<file path="config.mk">
export PLATFORM = ihp-sg13g2
export DESIGN_NAME = alu_writeback
export DESIGN_NICKNAME = d
export VERILOG_FILES = /design/src/rtl/alu_pkg.sv /design/src/rtl/alu_writeback.sv
export SDC_FILE = /design/constraint.sdc
export NUM_CORES = 1
export LEC_CHECK = 0
export BUFFER_PORTS_ARGS = -buffer_cell sg13g2_buf_2
export CELL_PAD_IN_SITES_DETAIL_PLACEMENT = 0
export CELL_PAD_IN_SITES_GLOBAL_PLACEMENT = 1
export CORE_UTILIZATION = 38
export DETAILED_ROUTE_END_ITERATION = 7
export PLACE_DENSITY_LB_ADDON = 0.1
export SLEW_MARGIN = 20
export SYNTH_ARGS = -nofsm -noshare
export SYNTH_HDL_FRONTEND = slang
export SYNTH_SLANG_ARGS = --single-unit
</file>
<file path="constraint.sdc">
create_clock -name clk -period 1.2 [get_ports clk]
set_input_delay 0.06 -clock clk [delete_from_list [all_inputs] [get_ports clk]]
set_output_delay 0.06 -clock clk [all_outputs]
set_load 0.1 [all_outputs]
</file>
<file path="src/rtl/alu_pkg.sv">
// Shared ALU definitions: operation encoding and the writeback sequencer states.
// Imported by both the ALU core and the writeback stage.
package alu_pkg;

  localparam int OP_W = 3;

  typedef enum logic [OP_W-1:0] {
    OP_ADD = 3'd0,
    OP_AND = 3'd1,
    OP_SUB = 3'd2,
    OP_OR  = 3'd3,
    OP_XOR = 3'd4,
    OP_MUL = 3'd5,
    OP_DIV = 3'd6,
    OP_SLT = 3'd7
  } alu_op_t;

  typedef enum logic [1:0] {
    IDLE  = 2'd0,
    WR_LO = 2'd1,
    WR_HI = 2'd2
  } wb_state_t;

  // Multiply is the only operation whose result spans both halves.
  function automatic logic is_wide_op(input alu_op_t op);
    return (op == OP_MUL);
  endfunction

endpackage

</file>
<file path="src/rtl/alu_writeback.sv">
// ALU writeback stage: captures a 2N-bit result and sequences one or two
// N-bit register-file writes, with registered zero/high-half status flags.
module alu_writeback
  import alu_pkg::*;
#(
  parameter int N          = 4,
  parameter int REG_ADDR_W = 3
) (
  input  logic                  clk,
  input  logic                  reset,
  input  logic                  in_valid,
  output logic                  in_ready,
  input  logic [2*N-1:0]        alu_result,
  input  logic [2:0]            operation,
  input  logic [REG_ADDR_W-1:0] dest_addr,
  input  logic                  rf_ready,
  output logic                  rf_we,
  output logic [REG_ADDR_W-1:0] rf_waddr,
  output logic [N-1:0]          rf_wdata,
  output logic                  flag_zero,
  output logic                  flag_hi,
  output logic                  done
);

  wb_state_t             state_q, state_d;
  logic [2*N-1:0]        result_q, result_d;
  alu_op_t               op_q, op_d;
  logic [REG_ADDR_W-1:0] dest_q, dest_d;
  logic                  flag_zero_q, flag_zero_d;
  logic                  flag_hi_q, flag_hi_d;

  logic                  capture;
  logic [REG_ADDR_W-1:0] dest_inc;

  assign capture  = in_valid && (state_q == IDLE);
  assign dest_inc = dest_q + {{(REG_ADDR_W-1){1'b0}}, 1'b1};

  always_comb begin
    state_d     = state_q;
    result_d    = result_q;
    op_d        = op_q;
    dest_d      = dest_q;
    flag_zero_d = flag_zero_q;
    flag_hi_d   = flag_hi_q;

    unique case (state_q)
      IDLE: begin
        if (capture) begin
          result_d  = alu_result;
          op_d      = alu_op_t'(operation);
          dest_d    = dest_addr;
          flag_hi_d = |alu_result[2*N-1:N];
          // Only a multiply result is meaningful across both halves.
          if (is_wide_op(alu_op_t'(operation))) begin
            flag_zero_d = (alu_result == '0);
          end else begin
            flag_zero_d = (alu_result[N-1:0] == '0);
          end
          state_d = WR_LO;
        end
      end
      WR_LO: begin
        if (rf_ready) begin
          state_d = is_wide_op(op_q) ? WR_HI : IDLE;
        end
      end
      WR_HI: begin
        if (rf_ready) begin
          state_d = IDLE;
        end
      end
      default: state_d = IDLE;
    endcase
  end

  always_comb begin
    in_ready = 1'b0;
    rf_we    = 1'b0;
    rf_waddr = '0;
    rf_wdata = '0;
    done     = 1'b0;

    unique case (state_q)
      IDLE: begin
        in_ready = 1'b1;
      end
      WR_LO: begin
        rf_we    = 1'b1;
        rf_waddr = dest_q;
        rf_wdata = result_q[N-1:0];
        done     = rf_ready && !is_wide_op(op_q);
      end
      WR_HI: begin
        rf_we    = 1'b1;
        rf_waddr = dest_inc;
        rf_wdata = result_q[2*N-1:N];
        done     = rf_ready;
      end
      default: ;
    endcase
  end

  assign flag_zero = flag_zero_q;
  assign flag_hi   = flag_hi_q;

  always_ff @(posedge clk or posedge reset) begin
    if (reset) begin
      state_q     <= IDLE;
      result_q    <= '0;
      op_q        <= OP_ADD;
      dest_q      <= '0;
      flag_zero_q <= 1'b0;
      flag_hi_q   <= 1'b0;
    end else begin
      state_q     <= state_d;
      result_q    <= result_d;
      op_q        <= op_d;
      dest_q      <= dest_d;
      flag_zero_q <= flag_zero_d;
      flag_hi_q   <= flag_hi_d;
    end
  end

endmodule

</file>
==> results of run 1 <==
worst max-delay path: cells and delay by family (launching register included):
family | cells | cell delay [ns]
AOI/OAI and AO/OA | 1 | 0.09
buffers and inverters | 3 | 0.34
DFF | 1 | 0.23
and+or+nand+nor | 1 | 0.17
area by class of cell:
type | instances | share of cell area
Sequential cell | 18 | 0.4561
Clock buffer | 5 | 0.02336
Multi-Input combinational cell | 50 | 0.3271
Inverter | 7 | 0.01963
Clock inverter | 2 | 0.005607
Timing Repair Buffer | 34 | 0.1682
through the flow:
stage / TNS, ns / setup WS [ns]
floorplan: -0.01536 / -0.002230
global placement: 0 / 0.2510
detailed placement: 0 / 0.2307
CTS: 0 / 0.02589
global route: 0 / 0.03347
finish: 0 / 0.1262
layer usage:
| layer | track usage | wire, µm | vias up |
|---|---|---|---|
| Metal1 | - | - | 359 |
| Metal2 | 0.1021 | 1591 | 288 |
| Metal3 | 0.07249 | 1309 | 6 |
| Metal4 | 0 | 26 | 0 |
| Metal5 | 0 | 0 | - |
sequential cells by signal, summed over array words and instances (netlist names):
| name | flops |
|---|---|
| dest_q | 3 |
| flag_zero | 1 |
| flag_hi | 1 |
| op_q | 3 |
| result_q | 8 |
| state_q | 2 |
synthesized netlist by cell type:
library cell   n  area, µm²
nor2_2         1      10.89
dfrbpq_1      18      881.8
mux2_1         9      163.3
nor2b_2        2      25.40
and2_1         1      9.072
xor2_1         1      14.52
xnor2_1        1      14.52
a21oi_1        2      18.14
nor2b_1        2      18.14
nand2b_1       2      18.14
mux2_2         5      99.79
inv_1          7      38.10
a21o_1         2      25.40
nand2_2        1      10.89
buf_8          1      23.59
o21ai_1        5      45.36
a22oi_1        5      54.24
nand2_1        3      21.77
or2_1          1      9.072
nand3b_1       3      38.10
nor4_1         2      21.77
nor2_1         1      7.258
nand3_1        1      9.072
cells by family after synthesis:
family	share of synthesized area
xor gates and xnor gates	0.01839
and+or+nand+nor	0.1265
AOI/OAI and AO/OA	0.09070
muxes	0.1667
buffers and inverters	0.03909
DFF	0.5587
worst min path at each step:
stage | startpoint | end | cells after the start
after floorplan | rf_ready | state_q[1] | 2
after global placement | dest_addr[0] | dest_q[0] | 2
after detailed placement | dest_addr[0] | dest_q[0] | 2
after CTS | rf_ready | state_q[1] | 3
after global routing | alu_result[0] | result_q[0] | 2
final | alu_result[6] | result_q[6] | 2
power groups by stage:
stage	clock network (mW)	logic, mW	registers [mW]
5_1_grt	0.251	1.43	1.31
4_1_cts	0.228	1.34	1.29
6_report	0.222	1.37	1.28
2_1_floorplan	0	1.08	1.30
3_5_place_dp	0	1.33	1.30
3_3_place_gp	0	1.33	1.30
==> summary.md, run 1 <==
| Metric | Value |
|---|---|
| Cts repair resizes | 0 |
| Core Rows | 16 |
| Final Instance Count excl. Fillers | between 100 and 150 |
| Worst Skew | 0.006153 ns |
| Worst slew pin tran | approximately 0.27 ns |
| Wire per inst | between 20 and 30 µm |
| Slowest CP cell | dfrbpq_2 |
| Vias per cell | 5.629 |
| CP max FO | 6 |
| Total CTS buffers | 5 |
| Crit path launch | state_q[1] |
| GRT overflow | 0 |
| Utilization after layout | 0.5028 |
| Max incr delay on CP | 0.23 ns |
| Total Wirelength | 2927 µm |
| Sequential fraction of the synthesis area | 0.5587 |
| Clock share of power | 0.077 |
| Final hold slack | 0.06657 ns |
| Fillers | 226 |
| RSZ-0062 raised after global routing | no |
| Mean Syn Cell Area | 20.77 µm² |
| Flip-flop and latch area | 885.4 µm² |
| CTS tree | done |
| Die height | around 99 µm |
| Total chip power | about 2.9 mW |
| Post-synth design cell area | 1579 µm² |
| Starting Density | 0.4088 |
| Max Clock Freq | 0.9312 GHz |
| CP Capture Type | output port |
| Critical path arrival | 1.01 ns |
| Nets | 134 |
| Pre-antenna DRT Iters | 4 |
| Syn nets | 94 |
| Worst setup path end | rf_wdata[1] |
| IO Port Bufs | 29 |
| Sw Share | 0.4034 |
| Placement Cell Area | 1860 µm² |
| Max Cap Violations | 0 |
| Area delta synth->final | 22.99% |
| Most frequent cells in the layout | 33 x buf_2, 16 x dfrbpq_1, 9 x mux2_1, 9 x inv_1 |
| Worst Hold Class | in -> reg |
| Status | finished, final reports clean |
| Share of layout cells above drive strength 1 | 0.4138 |
| Final Cycle Share | 0.8949 |
| Initial antenna violation count | 0 |
| DRC | 0 |
| Psw | 1.158 mW |
| Worst endpoint required time | 1.14 ns |
| Synth warn | 1 |
| Final slew viol count | 0 |
| Maximum VDD drop | 10.48 mV |
| Tap cells | 0 |
| Remaining antenna violation count after routing | 0 |
| Longest Clk Path Bufs | 2 |
| Max-fanout violation count | 0 |
| Clk pin slew, worst setup/hold paths | roughly 0.06 ns |
| Area of the multi-input gates | 635.0 µm² |
| R2R Path End | result_q[4] |
| Critical path cell sequence | nor2b_2, buf_2, a22oi_1, inv_1, buf_4 |
| Relative slew slack | 0.8931 |
| Largest net degree at the start of global routing | 9 |
| Placed Cells incl. Taps | 109 |
| Worst setup path class | reg -> out |
| Worst skew pair latency | 0.19 ns |
| Internal power | 1.713 mW |
| Design area | 1941 µm² |
| Combinational share of power | 0.476 |
| Die Area | 9890 µm² |
| Sinks on Clock Net | 18 |
| Post-CTS Repair Setup Buffers | 0 |
| # hold bufs at CTS | 0 |
| Yosys reg bits | 18 |
| Critical Path Start Type | flip-flop |
| Via count | 653 |
| Root Buffer | buf_2 |
| Hpwl dp | 2319 µm |
| RD Place Congestion | approximately 0.5 |
| Vias in the first global route | 720 |
| Leakage | 130.2 nW |
| Fin. Hold Viols | 0 |
| Tmin final | 1.074 ns |
| First-pass GRT wire length | 4377 µm |
| Syn Inst Count | 76 |
| R2R Path Start | state_q[0] |
| Reg2reg setup slack | 0.22 ns |
| GRT Overall Usage | 0.04282 |
| Commonest non-fill, non-tap cell in the layout | buf_2 |
| I/O pins | 30 |
| Worst r2r path cells | 4 |
| CTS H-tree lvls | 2 |
| # setup viols final | 0 |
| N_diodes | 0 |
| Sequential share of power | 0.447 |
| Core ar. | 3861 µm² |
| Drt initial violations | 42 |
| Netlist cell types | 23 |
| Pwr/cell area | about 1500 nW/µm² |
| Die X | just under 100 µm |
Power figures use the tool's default switching activity.
==> run 2: changes to the inputs <==
PLACE_DENSITY_LB_ADDON = 0.15   (was 0.1)
==> run 2 against run 1 <==
Combinational power is essentially flat. Clock-buffer cell count unchanged. Clock power fell by 3%. Fmax fell by 2.0%. Clock skew decreased by 0.0044 ns. Non-clock buffer count did not move. Register-to-register slack better by 0.02 ns. Utilization grew 0.38 points.
==> summary.md, run 2 (synthesis gave the netlist of run 1 again) <==
| Metric | Value |
|---|---|
| Hpwl dp | 2315 µm (-0.20%) |
| Vias per cell | 5.362 (-4.7%) |
| Core ar. | 3861 µm² (unchanged) |
| Design area | 1956 µm² (+0.75%) |
| Final Cycle Share | 0.9132 (+0.01833) |
| Max-fanout violation count | 0 (unchanged) |
| Sequential share of power | 0.446 (about the same) |
| GRT Overall Usage | 0.04632 (+0.003504) |
| Status | finished, final reports clean |
| RD Place Congestion | 0.4802 (-4.0%) |
| Maximum VDD drop | 5.698 mV (-46%) |
| Critical Path Start Type | flip-flop |
| Die height | 99.45 µm (unchanged) |
| Critical path arrival | 1.04 ns (+0.03 ns) |
| Vias in the first global route | 716 (-0.56%) |
| # setup viols final | 0 (unchanged) |
| Wire per inst | 24.72 µm (-2.0%) |
| Worst r2r path cells | 4 (unchanged) |
| GRT overflow | 0 (unchanged) |
| Internal power | 1.730 mW (+1.0%) |
| Post-CTS Repair Setup Buffers | 0 (unchanged) |
| Clock share of power | 0.075 (-0.002) |
| R2R Path Start | state_q[0] |
| CTS H-tree lvls | 2 (unchanged) |
| Max Clock Freq | 0.9125 GHz (-2.0%) |
| Hold path startpoint | dest_addr[0] |
| Core Rows | 16 (unchanged) |
| I/O pins | 30 (unchanged) |
| Max Cap Violations | 0 (unchanged) |
| CTS tree | done |
| Root Buffer | buf_2 |
| Hold endpoint | dest_q[0] |
| Remaining antenna violation count after routing | 0 (unchanged) |
| Reg2reg setup slack | 0.24 ns (+0.02 ns) |
| Pwr/cell area | 1473 nW/µm² (-0.41%) |
| Biggest register | result_q |
| Hold depth | 2 (unchanged) |
| Die Area | 9890 µm² (unchanged) |
| Leakage | 129.6 nW (-0.50%) |
| R2R Path End | result_q[7] |
| Final slew viol count | 0 (unchanged) |
| Clk pin slew, worst setup/hold paths | 0.05 ns (about the same) |
| IO Port Bufs | 29 (unchanged) |
| Psw | 1.151 mW (-0.65%) |
| Largest net degree at the start of global routing | 9 (unchanged) |
| Relative slew slack | 0.9086 (+0.01547) |
| Starting Density | 0.4088 (unchanged) |
| Worst Skew | 0.001789 ns (-0.004363 ns) |
| Pre-antenna DRT Iters | 4 (unchanged) |
| Utilization after layout | 0.5066 (+0.003759) |
| Nets | 134 (unchanged) |
| Fin. Hold Viols | 0 (unchanged) |
| Initial antenna violation count | 0 (unchanged) |
| Most frequent cells in the layout | 32 x buf_2, 16 x dfrbpq_1, 9 x mux2_1, 9 x inv_1 |
| CP max FO | 6 (unchanged) |
| Final hold slack | 0.05614 ns (-0.01042 ns) |
| Combinational share of power | 0.479 (+0.003) |
| Tap cells | 0 (unchanged) |
| Total Wirelength | 2867 µm (-2.0%) |
| Area delta synth->final | 23.91% |
| Sinks on Clock Net | 18 (unchanged) |
| Worst endpoint required time | 1.14 ns (about the same) |
| N_diodes | 0 (unchanged) |
| CP Capture Type | output port |
| Total chip power | 2.881 mW (+0.34%) |
| Total CTS buffers | 5 (unchanged) |
| Die X | 99.45 µm (unchanged) |
| First-pass GRT wire length | 4593 µm (+4.9%) |
| Placement Cell Area | 1860 µm² (unchanged) |
| Via count | 622 (-4.7%) |
| Tmin final | 1.096 ns (+0.02200 ns) |
| Share of layout cells above drive strength 1 | 0.4138 (unchanged) |
| Commonest non-fill, non-tap cell in the layout | buf_2 |
| Worst setup path class | reg -> out |
| Worst slew pin tran | 0.2293 ns (-0.03879 ns) |
| Sw Share | 0.3994 (-0.003980) |
| Drt initial violations | 21 (-50%) |
| # hold bufs at CTS | 0 (unchanged) |
| Worst Hold Class | in -> reg |
| RSZ-0062 raised after global routing | no |
| Max FFs per register | 8 (unchanged) |
| Top flop regs | result_q: 8 flops, dest_q: 3 flops, op_q: 3 flops |
| Longest Clk Path Bufs | 2 (unchanged) |
| TNS Setup | 0 ns (unchanged) |
| Worst skew pair latency | 0.19 ns (about the same) |
| DRC | 0 (unchanged) |
[run 2: changes by cell type in the layout (fill, tap and decap cells not counted)]
cell	before	now
buf_2	33	32
buf_8	0	1
[run 2: metal layers]
metal,wire [µm],share of wire,global-route usage
Metal2,1644,0.57,0.1143
Metal3,1217,0.42,0.07554
Metal4,5,0.0017,0
Metal5,0,0,0
[run 2: final cells by class]
| cell class | count | area [µm²] |
|---|---|---|
| Clock inverter | 2 | 10.89 |
| Fill cell | 230 | 1905 |
| Sequential cell | 18 | 885.4 |
| Multi-Input combinational cell | 50 | 635.0 |
| Timing Repair Buffer | 34 | 341.1 |
| Clock buffer | 5 | 45.36 |
| Inverter | 7 | 38.10 |
[run 2: worst max path at each step]
stage / cells past startpoint / slack [ns] / from / end
finish: 5 / 0.10 / state_q[1] / rf_wdata[1]
global route: 5 / 0.02 / state_q[0] / done
CTS: 5 / 0.03 / state_q[0] / done
detailed placement: 5 / 0.22 / state_q[0] / done
global placement: 5 / 0.24 / state_q[0] / done
floorplan: 4 / -0.002 / state_q[0] / dest_q[0]
[run 2: per-stage QoR]
step	instances	setup slack, ns
after CTS	116	0.02821
after detailed placement	109	0.2244
after floorplan	76	-0.002230
after global routing	116	0.01784
after global placement	109	0.2356
final	116	0.1042
[run 2: critical path: stages, from the launching register on]
cell and delay (ns):
dfrbpq_2 0.22, nor2b_2 0.16, buf_2 0.14, a22oi_1 0.08, inv_1 0.04, buf_2 0.21
[run 2: power groups by stage]
stage                     Sequential (mW)  Clock (mW)  Combinational [mW]
final                                1.29       0.216                1.38
after CTS                            1.29       0.225                1.34
after global placement               1.30           0                1.33
after global routing                 1.31       0.247                1.46
after floorplan                      1.30           0                1.08
after detailed placement             1.30           0                1.33
[run 2: repair_timing]
action / in CTS / in global routing
endpoints found under the hold margin: 0 / 0
pin swaps: 0 / 0
gates resized for setup: 1 / 7
setup endpoints to repair: 1 / 6
==> run 3: changes to the inputs <==
MAX_ROUTING_LAYER = Metal4   (was default)
==> run 3 against run 2 <==
Critical path depth is the same. Hold slack is essentially flat. Final cell count is the same. Power is essentially flat. Die area is the same. Clock power is essentially flat. Highest routed layer unchanged. Non-clock buffer count is the same. Critical path type unchanged. Sequential share of layout area is the same. Worst setup slack gained 0.0044 ns. Clock skew grew 0.0014 ns. Routed wire length shrank 0.35%. Largest power group unchanged. Utilization is the same.
==> summary.md, run 3 (synthesis gave the netlist of run 1 again) <==
| Metric | Value |
|---|---|
| Tap cells | 0 (unchanged) |
| Critical path arrival | 1.03 ns (about the same) |
| Worst Hold Class | in -> reg |
| Core Rows | 16 (unchanged) |
| CP Capture Type | output port |
| Status | finished, final reports clean |
| Final Cycle Share | 0.9095 (-0.003649) |
| # setup viols final | 0 (unchanged) |
| Total CTS buffers | 5 (unchanged) |
| Worst skew pair latency | 0.19 ns (about the same) |
| Total Wirelength | 2857 µm (-0.35%) |
| Drt initial violations | 23 (+9.5%) |
| Clk pin slew, worst setup/hold paths | 0.05 ns (about the same) |
| Post-CTS Repair Setup Buffers | 0 (unchanged) |
| Placement Cell Area | 1860 µm² (unchanged) |
| Vias per cell | 5.448 (+1.6%) |
| Pre-antenna DRT Iters | 4 (unchanged) |
| Worst r2r path cells | 4 (unchanged) |
| Largest net degree at the start of global routing | 9 (unchanged) |
| IO Port Bufs | 29 (unchanged) |
| Remaining antenna violation count after routing | 0 (unchanged) |
| Tmin final | 1.091 ns (-0.004379 ns) |
| N_diodes | 0 (unchanged) |
| Psw | 1.153 mW (+0.21%) |
| Wire per inst | 24.63 µm (-0.35%) |
| Fin. Hold Viols | 0 (unchanged) |
| Metal2 WL | 1628 µm (-0.97%) |
| DRC | 0 (unchanged) |
| Design area | 1956 µm² (unchanged) |
| GRT overflow | 0 (unchanged) |
| Worst setup path class | reg -> out |
| Vias in the first global route | 725 (+1.3%) |
| RSZ-0062 raised after global routing | no |
| Max FFs per register | 8 (unchanged) |
| Commonest non-fill, non-tap cell in the layout | buf_2 |
| Die height | 99.45 µm (unchanged) |
| Hold depth | 2 (unchanged) |
| Final hold slack | 0.05602 ns (-0.0001260 ns) |
| Sinks on Clock Net | 18 (unchanged) |
| Total chip power | 2.884 mW (about the same) |
| Nets | 134 (unchanged) |
| Top flop regs | result_q: 8 flops, dest_q: 3 flops, op_q: 3 flops |
| Max Clock Freq | 0.9162 GHz (+0.40%) |
| Clock share of power | 0.076 (about the same) |
| Root Buffer | buf_2 |
| Area delta synth->final | 23.91% (unchanged) |
| Internal power | 1.730 mW (about the same) |
| CTS tree | done |
| Relative slew slack | 0.9091 (about the same) |
| Die Area | 9890 µm² (unchanged) |
| Die X | 99.45 µm (unchanged) |
| Longest Clk Path Bufs | 2 (unchanged) |
| Worst Skew | 0.003166 ns (+0.001376 ns) |
| Hold endpoint | dest_q[0] |
| GRT Overall Usage | 0.06451 (+0.01819) |
| Hpwl dp | 2315 µm (unchanged) |
| Critical Path Start Type | flip-flop |
| # hold bufs at CTS | 0 (unchanged) |
| Initial antenna violation count | 0 (unchanged) |
| Reg2reg setup slack | 0.23 ns (about the same) |
| Combinational share of power | 0.478 (about the same) |
| Max-fanout violation count | 0 (unchanged) |
| Biggest register | result_q |
| RD Place Congestion | 0.5998 (+25%) |
| Metal4 wire length | 13 µm (+160%) |
| Via count | 632 (+1.6%) |
| Starting Density | 0.4088 (unchanged) |
| Worst slew pin tran | 0.2278 ns (-0.001476 ns) |
| Max Cap Violations | 0 (unchanged) |
| Sw Share | 0.3999 (+0.0005325) |
| Leakage | 129.6 nW (unchanged) |
| R2R Path Start | state_q[0] |
| I/O pins | 30 (unchanged) |
| Most frequent cells in the layout | 32 x buf_2, 16 x dfrbpq_1, 9 x mux2_1, 9 x inv_1 |
| First-pass GRT wire length | 4586 µm (-0.15%) |
| CTS H-tree lvls | 2 (unchanged) |
| Pwr/cell area | 1474 nW/µm² (about the same) |
| Core ar. | 3861 µm² (unchanged) |
| Fillers | 230 (unchanged) |
| R2R Path End | result_q[7] |
| Routed wl Metal3 | 1215 µm (-0.16%) |
| Share of layout cells above drive strength 1 | 0.4138 (unchanged) |
| Final slew viol count | 0 (unchanged) |
| Sequential share of power | 0.446 (about the same) |
| Worst endpoint required time | 1.14 ns (about the same) |
| Hold path startpoint | dest_addr[0] |
| Maximum VDD drop | 5.701 mV (about the same) |
| CP max FO | 6 (unchanged) |
[run 3: cell counts in the layout (fill, tap and decap cells not counted)]
No cell type changed its count.
[run 3: power groups by stage]
stage | combinational (mW) | clock [mW] | sequential [mW]
3_5_place_dp | 1.33 | 0 | 1.30
6_report | 1.38 | 0.218 | 1.29
2_1_floorplan | 1.08 | 0 | 1.30
5_1_grt | 1.46 | 0.247 | 1.31
4_1_cts | 1.34 | 0.225 | 1.29
3_3_place_gp | 1.33 | 0 | 1.30
[run 3: layout make-up]
type                    count  area (µm²)  share of cell area
inverters                   7       38.10             0.01948
flip-flops and latches     18       885.4              0.4527
multi-input cells          50       635.0              0.3247
clock inverters             2       10.89            0.005566
clock buffers               5       45.36             0.02319
repair buffers             34       341.1              0.1744
[run 3: worst max-delay path by stage]
| stage | from | end | slack (ns) | cells past startpoint |
|---|---|---|---|---|
| 6_report | state_q[1] | rf_wdata[1] | 0.11 | 5 |
| 5_1_grt | state_q[0] | done | 0.02 | 5 |
| 4_1_cts | state_q[0] | done | 0.03 | 5 |
| 3_5_place_dp | state_q[0] | done | 0.22 | 5 |
| 3_3_place_gp | state_q[0] | done | 0.24 | 5 |
| 2_1_floorplan | state_q[0] | dest_q[0] | -0.002 | 4 |
[run 3: metal layers]
layer / part of all wire / global-route usage
Metal3: 0.43 / 0.07554
Metal5: 0 / -
Metal2: 0.57 / 0.1143
Metal4: 0.0046 / 0
[run 3: metrics by stage]
step	setup TNS [ns]	setup slack [ns]	instances	utilization
after floorplan	-0.01536	-0.002230	76	-
after global placement	0	0.2356	109	0.4817
after detailed placement	0	0.2244	109	0.4817
after CTS	0	0.02821	116	0.4977
after global routing	0	0.01769	116	0.5066
final	0	0.1085	116	0.5066
[run 3: critical path: stages (launching register included)]
cell and delay (ns):
dfrbpq_2 0.22, nor2b_2 0.16, buf_2 0.13, a22oi_1 0.08
inv_1 0.04, buf_2 0.21
[run 3: timing repair]
action | in CTS | in global routing
endpoints found under the setup margin | 1 | 6
gates resized for setup | 1 | 7
cloned | 0 | 0
